### config.mk
export PLATFORM = ihp-sg13g2
export DESIGN_NAME = if_stage
export DESIGN_NICKNAME = d
export VERILOG_FILES = /design/src/rtl/if_stage.sv
export SDC_FILE = /design/constraint.sdc
export NUM_CORES = 1
export LEC_CHECK = 0
export ABC_AREA = 0
export BUFFER_PORTS_ARGS = -buffer_cell sg13g2_buf_2
export CORE_MARGIN = 22
export CORE_UTILIZATION = 40
export DETAILED_ROUTE_END_ITERATION = 8
export MAX_ROUTING_LAYER = Metal4
export SYNTH_ARGS = -nofsm -noshare
export SYNTH_HDL_FRONTEND = slang
export SYNTH_SLANG_ARGS = --single-unit
### constraint.sdc
create_clock -name clk -period 1.9 [get_ports clk]
set_input_delay 0 -clock clk [delete_from_list [all_inputs] [get_ports clk]]
set_output_delay 0 -clock clk [all_outputs]
set_load 0.005 [all_outputs]
### src/rtl/if_stage.sv
// Instruction-fetch stage: owns the PC, addresses the combinational
// instruction memory and registers the fetched word into the IF/ID
// register, which is handed to decode over a valid/ready handshake.
// Redirects flush the wrong-path word; a misaligned redirect target
// parks the stage in FAULT until reset.
module if_stage #(
    parameter logic [31:0] RESET_PC = 32'h0000_0000,
    parameter logic [31:0] NOP_INST = 32'h0000_0000
) (
    input  logic        clk,
    input  logic        rst_n,
    output logic [31:0] imem_addr,
    input  logic [31:0] imem_inst,
    input  logic        redirect_valid,
    input  logic [31:0] redirect_pc,
    input  logic        id_ready,
    output logic        id_valid,
    output logic [31:0] id_inst,
    output logic [31:0] id_pc,
    output logic [31:0] id_pc4,
    output logic        fetch_fault
);

    typedef enum logic [1:0] {
        S_IDLE  = 2'd0,
        S_RUN   = 2'd1,
        S_FAULT = 2'd2
    } state_e;

    state_e      state_q, state_d;
    logic [31:0] pc_q, pc_d;
    logic        valid_q, valid_d;
    logic [31:0] inst_q, inst_d;
    logic [31:0] idpc_q, idpc_d;
    logic [31:0] idpc4_q, idpc4_d;
    logic        fault_q, fault_d;

    logic [31:0] pc_plus4;
    logic        advance;
    logic        target_aligned;

    assign pc_plus4       = pc_q + 32'd4;
    assign advance        = !valid_q || id_ready;
    assign target_aligned = (redirect_pc[1:0] == 2'b00);

    // Next-state: redirect beats advance beats stall; IF/ID holds by default
    always_comb begin
        state_d = state_q;
        pc_d    = pc_q;
        valid_d = valid_q;
        inst_d  = inst_q;
        idpc_d  = idpc_q;
        idpc4_d = idpc4_q;
        fault_d = fault_q;

        case (state_q)
            S_IDLE: begin
                state_d = S_RUN;
            end

            S_RUN: begin
                if (redirect_valid) begin
                    // Any word sitting in IF/ID is wrong-path once a redirect is
                    // taken, so it is dropped even if decode is not ready.
                    valid_d = 1'b0;
                    inst_d  = NOP_INST;
                    if (target_aligned) begin
                        pc_d = redirect_pc;
                    end else begin
                        state_d = S_FAULT;
                        fault_d = 1'b1;
                    end
                end else if (advance) begin
                    inst_d  = imem_inst;
                    idpc_d  = pc_q;
                    idpc4_d = pc_plus4;
                    valid_d = 1'b1;
                    pc_d    = pc_plus4;
                end
            end

            S_FAULT: begin
                valid_d = 1'b0;
                inst_d  = NOP_INST;
            end

            default: begin
                state_d = S_IDLE;
            end
        endcase
    end

    // State and IF/ID registers with synchronous active-low reset
    always_ff @(posedge clk) begin
        if (!rst_n) begin
            state_q <= S_IDLE;
            pc_q    <= RESET_PC;
            valid_q <= 1'b0;
            inst_q  <= NOP_INST;
            idpc_q  <= '0;
            idpc4_q <= '0;
            fault_q <= 1'b0;
        end else begin
            state_q <= state_d;
            pc_q    <= pc_d;
            valid_q <= valid_d;
            inst_q  <= inst_d;
            idpc_q  <= idpc_d;
            idpc4_q <= idpc4_d;
            fault_q <= fault_d;
        end
    end

    assign imem_addr   = pc_q;
    assign id_valid    = valid_q;
    assign id_inst     = inst_q;
    assign id_pc       = idpc_q;
    assign id_pc4      = idpc4_q;
    assign fetch_fault = fault_q;

endmodule

[Yosys cells after proc, flatten, opt, wreduce, memory -nomap -nowiden]
Index checks and enable logic that the tools add are counted.
Storage, ports and cells
  bits in latches: 0
  logic and storage cells: 40
  memory bits (writable): 0
  bits of input ports: 68
  memory bits (read-only): 0
  register bits after elaboration: 132
  output and inout port bits: 130
  memories: 0
Cells by class
  add/sub/neg operators: 1
  multipliers: 0
  muxes and demuxes: 12
  div/mod/pow operators: 0
  equal/unequal tests: 6
  reduce and logical (&&, ||, !) cells: 11
  $lt $le $gt $ge: 0
  bitwise gates (word level): 3
  shift operators: 0
Operator list (count)
  32-bit two-way mux: 5
  32-bit case mux with 2 select lines: 1
  32-bit by 3-bit adder with 32-bit output (second input constant): 1
  3-bit AND reduction: 4
  2-bit case mux with 3 select lines: 1
  2-bit logical NOT: 2
  2-bit two-way mux: 2
  2-bit inequality test (second input constant): 2
  2-bit nonzero test: 2
  3-bit inequality test (second input constant): 1
  1-bit inverter: 3
  2-bit by 1-bit equality test with 1-bit output (second input constant): 1
  2-bit equality test (second input constant): 1
  1-bit two-way mux: 2
  2-bit by 1-bit inequality test with 1-bit output (second input constant): 1
  1-bit case mux with 2 select lines: 1
  2-bit AND reduction: 1
  1-bit logical NOT: 1
  1-bit logical OR: 1

[Longest topological paths before layout]
Gate-level depths: netlist of run 1.
  depth after elaboration: 5
  depth in mapped cells: 9
  depth with buffers taken out: 5

[Worst setup path before layout of run 1]
Ideal clock, no wire load.
  path kind: reg2reg
  start: reg pc_q[4] (netlist: imem_addr[4])
  end: reg pc_q[31] (netlist: imem_addr[31])
  path slack: 0.612 ns
  cell stages (with the launch flop): 9
  path buffers: 3
  clock period less this slack: 1.288 ns
  data required time: 1.774 ns
  arrival time: 1.161 ns
  path through: dfrbpq_1 -> buf_8 -> and3_1 -> buf_4 -> and4_1 -> buf_2 -> nand4_1 -> or4_1 -> a21oi_1
Between the ends
  longest elaborated chain between the ends: 3
RTL lines
  from (decl): line 31  | logic [31:0] pc_q, pc_d;
  from (signal assigned): line 105  | pc_q <= pc_d;
  32-bit by 3-bit adder with 32-bit output: line 42  | assign pc_plus4 = pc_q + 32'd4;
  32-bit two-way mux: line 73  | end else if (advance) begin
  32-bit two-way mux: line 62  | if (redirect_valid) begin
No other way between the ends. The select of a mux whose other input is x is not followed.
A chain may end at the register's enable or synchronous reset.

[Worst setup path after layout of run 1]
  start: reg state_q[0]
  end: reg pc_q[14] (netlist: imem_addr[14])
Between the ends
  longest elaborated chain between the ends: 2
RTL lines
  from (decl): line 30  | state_e state_q, state_d;
  from (signal assigned): line 104  | state_q <= state_d;
  2-bit by 1-bit equality test with 1-bit output: line 56  | case (state_q)
  3-bit AND reduction (no source line)
No other way between the ends.

==> qor.csv, run 1 <==
metric,value,unit
outcome,"finished, violations left",
violations,fanout limit,
critPathLaunchType,flip-flop,
grt_pass1_vias,6629,
post-route-util,0.586,
fp.dieH,218,um
ir_worst_vdd,7.23,mV
total_power,8.00,mW
clk_latency,0.37,ns
cpPeakStageDelay,0.39,ns
drv_fanout,1,
synth_area_per_cell,16.4,um2
antennaDiodeCount,0,
cts_sinks,130,
grt_setup_unrepaired,no,
numPlacedInstances,1064,
endpoint,imem_addr[14],
ff_latch_area,6370,um2
viasPerCell,5.35,
hold_class,primary input to flip-flop,
drc_errors,0,
syn_area,12100,um2
r2r-start,state_q[0],
worst-setup-path-type,flip-flop to flip-flop,
drive_above_1_share,0.221,
postRouteAntennaNets,0,
cts_max_level,5,
setup_viol,0,
final_net_count,1248,
placementRows,45,
timing.rr.end,imem_addr[14],
routedWlPerCell,26.5,um
final_cell_mix,"202 x buf_2, 130 x dfrbpq_1, 130 x tiehi",
slew_viol_final,0,
die_x,218,um
multiInputGateArea,4860,um2
gp_congestion,0.729,
skew,0.00602,ns
leakage,885,nW
worstPathMaxFanout,7,
synth_xor_area_frac,0.0349,
worstRegToRegCells,7,
crit_path_start,state_q[0],
cp_data_required_time,2.15,ns
vias,6309,
dr.pass1.iters,4,
nWellTaps,0,
fmax,570,MHz
root_buffer,buf_8,
grt_max_degree,17,
ys_types,32,
synth_compound_area_frac,0.156,
tritoncts,built,
cts_buffers,49,
start_util,0.410,
port_buffers,197,
period_share,0.923,
ys.warnings.count,1,
final.setup.tns,0,ns
drt_wl_total,31300,um
clkTransAtPathRegs,0.03,ns
io_pins,198,
r2r_slack,0.15,ns
synth-simple-area-share,0.196,
synth-main-ff-cell,dfrbpq_1,
final_common_cell,buf_2,
maxSlewHeadroom,0.862,
fill_cells,1566,
arrival,2.00,ns
slowest_stage,dlygate4sd3_1,
cp_cell_sequence,"nor2b_1, buf_1, nand2_1, buf_1, o21ai_1, o21ai_1, dlygate4sd3_1",
dp.final_hpwl,24000,um
grt_pass1_wl,47000,um
synth_comb_area_leader,simple AND/OR/NAND/NOR gates,
clockBufferDepth,3,
syn_inst,738,
synth-seq-cells,130,
drt_iter0_markers,294,
hold_viol,0,
antenna_found_initial,0,
dieArea,47400,um2
core-area,29500,um2
grt.overflow.total,0,
cap_violations,0,
synth_mux_area_frac,0.0150,
tightest_slew,0.345,ns
power.density,463,nW/um2
fin_crit,1.75,ns
stdcell_count,1180,
synth.yosys.seq_area_share,0.527,
track_usage,0.121,
postCtsSetupBuffers,0,
syn_to_final_growth,43.0,%
end_kind,flip-flop,
-- stage by stage --
step                hold WS, ns  area (um2)  worst slack [ns]
floorplan                 0.128       13000             0.612
global placement          0.193       14700             0.468
detailed placement        0.197       14700             0.386
CTS                      0.0134       17300             0.167
global route             0.0367       17300            0.0196
finish                   0.0281       17300             0.146
-- metal layers --
layer | routed length, um | share of wire | GRT usage
Metal5 | 0 | 0 | -
Metal4 | 902 | 0.029 | 0.00288
Metal3 | 14700 | 0.47 | 0.146
Metal2 | 15700 | 0.50 | 0.208
-- worst min-delay path by stage --
stage | startpoint | endpoint | slack, ns | depth (start not counted)
final | redirect_pc[1] | state_q[0] | 0.03 | 4
after global routing | redirect_pc[1] | state_q[0] | 0.04 | 4
after floorplan | imem_inst[0] | id_inst[0] | 0.13 | 2
after CTS | redirect_pc[1] | state_q[0] | 0.01 | 4
after detailed placement | imem_inst[10] | id_inst[10] | 0.20 | 3
after global placement | imem_inst[13] | id_inst[13] | 0.19 | 3
-- flip-flops by register name (all words and copies together) (netlist names) --
name and count:
id_valid 1, id_inst 32, id_pc 32, imem_addr 32
id_pc4 30, fetch_fault 1, state_q 2
-- power by group --
| group | switching [mW] | internal, mW |
|---|---|---|
| registers | 0.0574 | 3.85 |
| clock network | 1.01 | 2.49 |
| logic | 0.310 | 0.275 |
-- cell type report --
type / count / share of cell area
Inverter: 9 / 0.00284
Timing Repair Buffer: 349 / 0.204
Multi-Input combinational cell: 511 / 0.282
Sequential cell: 130 / 0.369
Clock buffer: 49 / 0.0871
Clock inverter: 2 / 0.000630
Tie cell: 130 / 0.0546
-- critical path: cells and delay by family (launching register included) --
family	cells	cell delay [ns]
AND/OR/NAND/NOR	2	0.47
AO/OA/AOI/OAI	2	0.19
buffers and inverters	3	0.79
flip-flops	1	0.20
-- cell usage after synthesis (12+ instances only) --
| master | n | share of area |
|---|---|---|
| dfrbpq_1 | 130 | 0.53 |
| nand2_1 | 94 | 0.056 |
| a21oi_1 | 91 | 0.068 |
| nor2_1 | 77 | 0.046 |
| buf_1 | 58 | 0.035 |
| o21ai_1 | 51 | 0.038 |
| a22oi_1 | 49 | 0.044 |
| buf_2 | 20 | 0.015 |
| and2_1 | 19 | 0.014 |
| nand2b_1 | 17 | 0.013 |
| xnor2_1 | 17 | 0.020 |
| nor3_1 | 15 | 0.011 |
| xor2_1 | 12 | 0.014 |
-- timing repair --
action / CTS / global route
endpoints found under the hold margin: 67 / 0
hold buffers: 65 / 0
resized for setup: 0 / 0
-- logic make-up after synthesis --
group | Yosys count
muxes | 10
other | 1
buffers and inverters | 96
DFF | 130
and+or+nand+nor | 276
xor gates and xnor gates | 29
AOI/OAI and AO/OA | 196
Note: power is estimated with default switching activity, not from simulation.
==> run 2, diff against run 1 <==
--- a/config.mk
+++ b/config.mk
@@ -8,9 +8,10 @@
 export ABC_AREA = 0
 export BUFFER_PORTS_ARGS = -buffer_cell sg13g2_buf_2
 export CORE_MARGIN = 22
-export CORE_UTILIZATION = 40
+export CORE_UTILIZATION = 29
 export DETAILED_ROUTE_END_ITERATION = 8
 export MAX_ROUTING_LAYER = Metal4
+export REMOVE_ABC_BUFFERS = 1
 export SYNTH_ARGS = -nofsm -noshare
 export SYNTH_HDL_FRONTEND = slang
 export SYNTH_SLANG_ARGS = --single-unit
==> run 2 against run 1 <==
  * The flow still finishes with violations (fanout limit)
  * Clock skew increased by 0.00076 ns
  * Routed wire length increased by 6.6%
  * Total power increased by 0.56%
  * Sequential power about the same
  * Via count increased by 0.62%
  * Combinational power increased by 3%
  * Clock-buffer cell count unchanged
  * Cell area increased by 0.23%
  * Core utilization decreased by 16 points
  * First-iteration DRC count decreased by 6.8%
  * Critical path type unchanged
  * Critical endpoint is now id_inst[26]
  * Largest cell class unchanged
  * Largest power group unchanged
==> qor.csv, run 2 (synthesized netlist as in run 1, its figures left out) <==
metric,value,unit,change
violations,fanout limit,,
r2r_slack,0.30,ns,+0.15 ns
end_kind,flip-flop,,
grt_pass1_vias,6736,,+1.6%
cpPeakStageDelay,0.28,ns,-0.11 ns
min_to,imem_addr[31],,
timing.rr.end,id_inst[26],,
antennaDiodeCount,0,,unchanged
post-route-util,0.425,,-0.161
grt_pass1_wl,49800,um,+5.8%
grt_setup_unrepaired,no,,
hold_class,primary input to flip-flop,,
gp_congestion,0.712,,-2.3%
skew,0.00678,ns,+0.000760 ns
root_buffer,buf_8,,
final_common_cell,buf_2,,
stdcell_count,1186,,+0.51%
vias,6348,,+0.62%
dr.pass1.iters,4,,unchanged
power.density,465,nW/um2,+0.32%
metal2_length,18100,um,+15%
critPathLaunchType,flip-flop,,
hold_viol,0,,unchanged
grt.overflow.total,0,,unchanged
drt_iter0_markers,274,,-6.8%
outcome,"finished, violations left",,
cp_common_cell,buf_1,,
fp.dieH,248,um,+14%
slowest_stage,and3_1,,
final_cell_mix,"206 x buf_2, 130 x dfrbpq_1, 130 x tiehi",,
top_usage_layer,Metal2,,
drv_fanout,1,,unchanged
start_util,0.296,,-0.114
clkTransAtPathRegs,0.03,ns,about the same
cp_top_family,buffers and inverters,,
cp.buffers_inverters,5,,+2
nWellTaps,0,,unchanged
wl_metal4,497,um,-45%
clk_latency,0.37,ns,about the same
port_buffers,197,,unchanged
ir_worst_vdd,7.43,mV,+2.8%
period_share,0.842,,-0.0807
ff_latch_area,6370,um2,unchanged
leakage,1580,nW,+79%
final.setup.tns,0,ns,unchanged
multiInputGateArea,4860,um2,unchanged
routedWlPerCell,28.1,um,+6.1%
numPlacedInstances,1070,,+0.56%
postRouteAntennaNets,0,,unchanged
cts_resized,0,,unchanged
fmax,625,MHz,+9.6%
worstPathMaxFanout,8,,+1
cp_data_required_time,2.14,ns,about the same
maxSlewHeadroom,0.851,,-0.0109
r2r-start,state_q[0],,
slew_viol_final,0,,unchanged
cts_sinks,130,,unchanged
drt_wl_total,33400,um,+6.6%
placementRows,53,,+18%
hold_depth,5,,+1
worstRegToRegCells,9,,+2
track_usage,0.0996,,-0.0218
wl_metal3,14800,um,+0.50%
dieArea,61500,um2,+30%
use_metal4,0.000357,,-0.00253
antenna_found_initial,0,,unchanged
drive_above_1_share,0.224,,+0.00310
viasPerCell,5.35,,+0.11%
fill_cells,2482,,+58%
pre_cts_ws,0.306,ns,-0.0797 ns
die_x,248,um,+14%
grt_max_degree,17,,unchanged
cts_max_level,5,,unchanged
final_net_count,1254,,+0.48%
core-area,40800,um2,+38%
setup_slack,0.300,ns,+0.153 ns
clockBufferDepth,3,,unchanged
dp.final_hpwl,25900,um,+7.7%
io_pins,198,,unchanged
fin_crit,1.60,ns,-0.153 ns
arrival,1.84,ns,-0.16 ns
cp_cell_sequence,"nor2b_1, and3_1, buf_1, buf_2, buf_2, buf_1, buf_1, a22oi_1, nor2_1",,
worst-setup-path-type,flip-flop to flip-flop,,
tightest_slew,0.373,ns,+0.0274 ns
use_metal2,0.179,,-0.0292
min_from,redirect_pc[0],,
tritoncts,built,,
gr-usage-metal3,0.115,,-0.0310
cts_buffers,49,,unchanged
setup_viol,0,,unchanged
drc_errors,0,,unchanged
cap_violations,0,,unchanged
syn_to_final_growth,43.3,%,
-- run 2: tightest hold or removal path: stages --
cell	delay, ns
buf_2	0.06
nor4_1	0.07
and2_1	0.09
a221oi_1	0.06
a21oi_1	0.06
-- run 2: metal layers --
| metal | vias up | share of wire |
|---|---|---|
| Metal5 | - | 0 |
| Metal4 | 0 | 0.015 |
| Metal3 | 95 | 0.44 |
| Metal2 | 2864 | 0.54 |
| Metal1 | 3389 | - |
-- run 2: how the worst max path moves through the flow --
| stage | startpoint | depth (start not counted) | to |
|---|---|---|---|
| finish | state_q[0] | 9 | id_inst[26] |
| global route | state_q[0] | 9 | id_inst[26] |
| CTS | id_valid | 7 | imem_addr[29] |
| detailed placement | state_q[0] | 9 | id_inst[26] |
| global placement | imem_addr[5] | 6 | imem_addr[17] |
| floorplan | state_q[0] | 5 | imem_addr[30] |
-- run 2: area by class of cell --
| cell class | instances | area share |
|---|---|---|
| timing repair buffer | 355 | 0.206 |
| clock inverter | 2 | 0.000629 |
| clock buffer | 49 | 0.0869 |
| tie | 130 | 0.0545 |
| inverter | 9 | 0.00283 |
| sequential | 130 | 0.368 |
| multi-input combinational | 511 | 0.281 |
-- run 2: per-stage QoR --
| stage | power, mW | area, um2 | hold WS [ns] |
|---|---|---|---|
| global placement | 4.45 | 14700 | 0.193 |
| global route | 8.31 | 17300 | 0.0391 |
| floorplan | 4.16 | 12200 | 0.0846 |
| finish | 8.04 | 17300 | 0.0186 |
| CTS | 8.09 | 17300 | 0.00836 |
| detailed placement | 4.46 | 14700 | 0.196 |
-- run 2: report_power, final --
group	switching, mW	internal (mW)
sequential	0.0570	3.85
combinational	0.328	0.276
clock	1.03	2.49
total	1.42	6.62
-- run 2: repair_timing --
action                                  CTS  global route
endpoints found under the setup margin    0             0
hold buffers                             65             0
hold endpoints to repair                 65             0
setup buffers                             0             0
==> run 3, diff against run 2 <==
==> constraint.sdc (replaced) <==
create_clock -name clk -period 1.6 [get_ports clk]
set_input_delay 0 -clock clk [delete_from_list [all_inputs] [get_ports clk]]
set_output_delay 0 -clock clk [all_outputs]
set_load 0.005 [all_outputs]
==> run 3 against run 2 <==
  * The run still ends with fanout limit unresolved
  * Global-route usage is 0.076 points higher
  * First-iteration DRC count is 11% higher
  * Clock skew is 0.0022 ns higher
  * Flip-flop and latch count stayed put
  * Non-clock buffer count is 10 higher
  * Sequential share of layout area is 0.19 points lower
  * Critical path depth is 3 lower
  * Register-to-register slack worse by 0.16 ns
==> qor.csv, run 3 (synthesized netlist as in run 1, its figures left out) <==
metric,value,unit,change
outcome,"finished, violations left",,
violations,fanout limit,,
ff_latch_area,6370,um2,unchanged
skew,0.00895,ns,+0.00217 ns
postCtsSetupBuffers,0,,unchanged
total_power,9.56,mW,+19%
min_to,state_q[0],,
root_buffer,buf_8,,
fin_crit,1.46,ns,-0.139 ns
wl_metal4,842,um,+69%
setup_slack,0.139,ns,-0.161 ns
placementRows,53,,unchanged
r2r-start,state_q[0],,
cp_data_required_time,1.83,ns,-0.31 ns
track_usage,0.100,,+0.000759
placed_area,14800,um2,+0.67%
cts_buffers,49,,unchanged
grt_pass1_wl,50300,um,+1.0%
hold_class,primary input to flip-flop,,
postRouteAntennaNets,0,,unchanged
crit_path_start,state_q[0],,
core-area,40800,um2,unchanged
antennaDiodeCount,0,,unchanged
seq_power_share,0.485,,about the same
tritoncts,built,,
cap_violations,0,,unchanged
grt.overflow.total,0,,unchanged
syn_to_final_growth,44.1,%,
drive_above_1_share,0.227,,+0.00231
io_pins,198,,unchanged
cts_max_level,5,,unchanged
fmax,684,MHz,+9.5%
dp.final_hpwl,26200,um,+1.1%
final_cell_mix,"208 x buf_2, 130 x dfrbpq_1, 130 x tiehi",,
metal2_length,17400,um,-3.7%
clock_power_share,0.439,,about the same
leakage,1580,nW,-0.17%
drt_iter0_markers,305,,+11%
die_x,248,um,unchanged
combinationalPowerShare,0.076,,about the same
nWellTaps,0,,unchanged
tightest_slew,0.331,ns,-0.0414 ns
critPathLaunchType,flip-flop,,
final.setup.tns,0,ns,unchanged
grt_max_degree,17,,unchanged
p_sw_frac,0.176,,about the same
grt_pass1_vias,6879,,+2.1%
pre_cts_ws,0.132,ns,-0.174 ns
final_area,17400,um2,+0.52%
routedWlPerCell,28.0,um,-0.34%
end_kind,flip-flop,,
final_common_cell,buf_2,,
fp.dieH,248,um,unchanged
gp_congestion,0.720,,+1.1%
clk_latency,0.37,ns,about the same
power.density,549,nW/um2,+18%
drv_fanout,1,,unchanged
worst-setup-path-type,flip-flop to flip-flop,,
r2r_slack,0.14,ns,-0.16 ns
worstPathMaxFanout,8,,unchanged
port_buffers,197,,unchanged
intPower,7.87,mW,+19%
clkTransAtPathRegs,0.02,ns,about the same
viasPerCell,5.40,,+0.82%
start_util,0.296,,unchanged
wl_metal3,15300,um,+3.3%
cts_sinks,130,,unchanged
dieArea,61500,um2,unchanged
ir_worst_vdd,12.8,mV,+72%
hold_depth,5,,unchanged
drt_wl_total,33500,um,+0.50%
worstRegToRegCells,6,,-3
dr.pass1.iters,4,,unchanged
period_share,0.913,,+0.0708
min_from,redirect_pc[0],,
grt_setup_unrepaired,no,,
maxSlewHeadroom,0.868,,+0.0165
vias,6454,,+1.7%
clockBufferDepth,3,,unchanged
fill_cells,2468,,-0.56%
final_net_count,1264,,+0.80%
arrival,1.69,ns,-0.15 ns
setup_viol,0,,unchanged
timing.rr.end,imem_addr[29],,
p_switching,1.68,mW,+19%
slew_viol_final,0,,unchanged
hold_viol,0,,unchanged
antenna_found_initial,0,,unchanged
multiInputGateArea,4870,um2,+0.15%
drc_errors,0,,unchanged
run 3: metrics by stage:
stage	utilization	std cells	hold slack (ns)
finish	0.427	1196	0.0722
floorplan	-	780	0.0846
CTS	0.427	1196	0.0626
detailed placement	0.364	1081	0.197
global placement	0.364	1081	0.194
global route	0.427	1196	0.0724
run 3: worst max-delay path, stage by stage (launching register included):
cell           delay (ns)
dfrbpq_1             0.19
nor2b_1              0.23
nand2_1              0.22
buf_4                0.15
a22oi_1              0.09
dlygate4sd3_1        0.39
a21oi_1              0.06
run 3: worst max-delay path by stage:
stage,to,slack (ns),cells past startpoint
floorplan,imem_addr[30],-0.73,5
global placement,imem_addr[19],0.17,7
detailed placement,imem_addr[19],0.13,7
CTS,imem_addr[29],0.02,7
global route,imem_addr[29],0.02,5
finish,imem_addr[29],0.14,6
run 3: what timing repair did:
item	4_1_cts	5_1_grt
resized for setup	0	3
hold endpoints to repair	69	0
hold buffers	64	0
endpoints found under the setup margin	0	2
run 3: power by group through the flow:
stage               Clock [mW]  Sequential, mW  Combinational (mW)
finish                    4.19            4.64               0.728
global route              4.42            4.65               0.813
CTS                       4.26            4.64               0.728
detailed placement           0            4.67               0.627
global placement             0            4.67               0.622
floorplan                    0            4.67               0.267
run 3: routing by layer:
layer | GRT usage | share of wire
Metal4 | 0.000857 | 0.025
Metal5 | - | 0
Metal3 | 0.118 | 0.46
Metal2 | 0.177 | 0.52
run 3: layout make-up:
class,instances,area share
clock inverter,2,0.000626
multi-input combinational,511,0.280
timing repair buffer,365,0.210
inverter,9,0.00282
clock buffer,49,0.0864
tie,130,0.0542
sequential,130,0.366
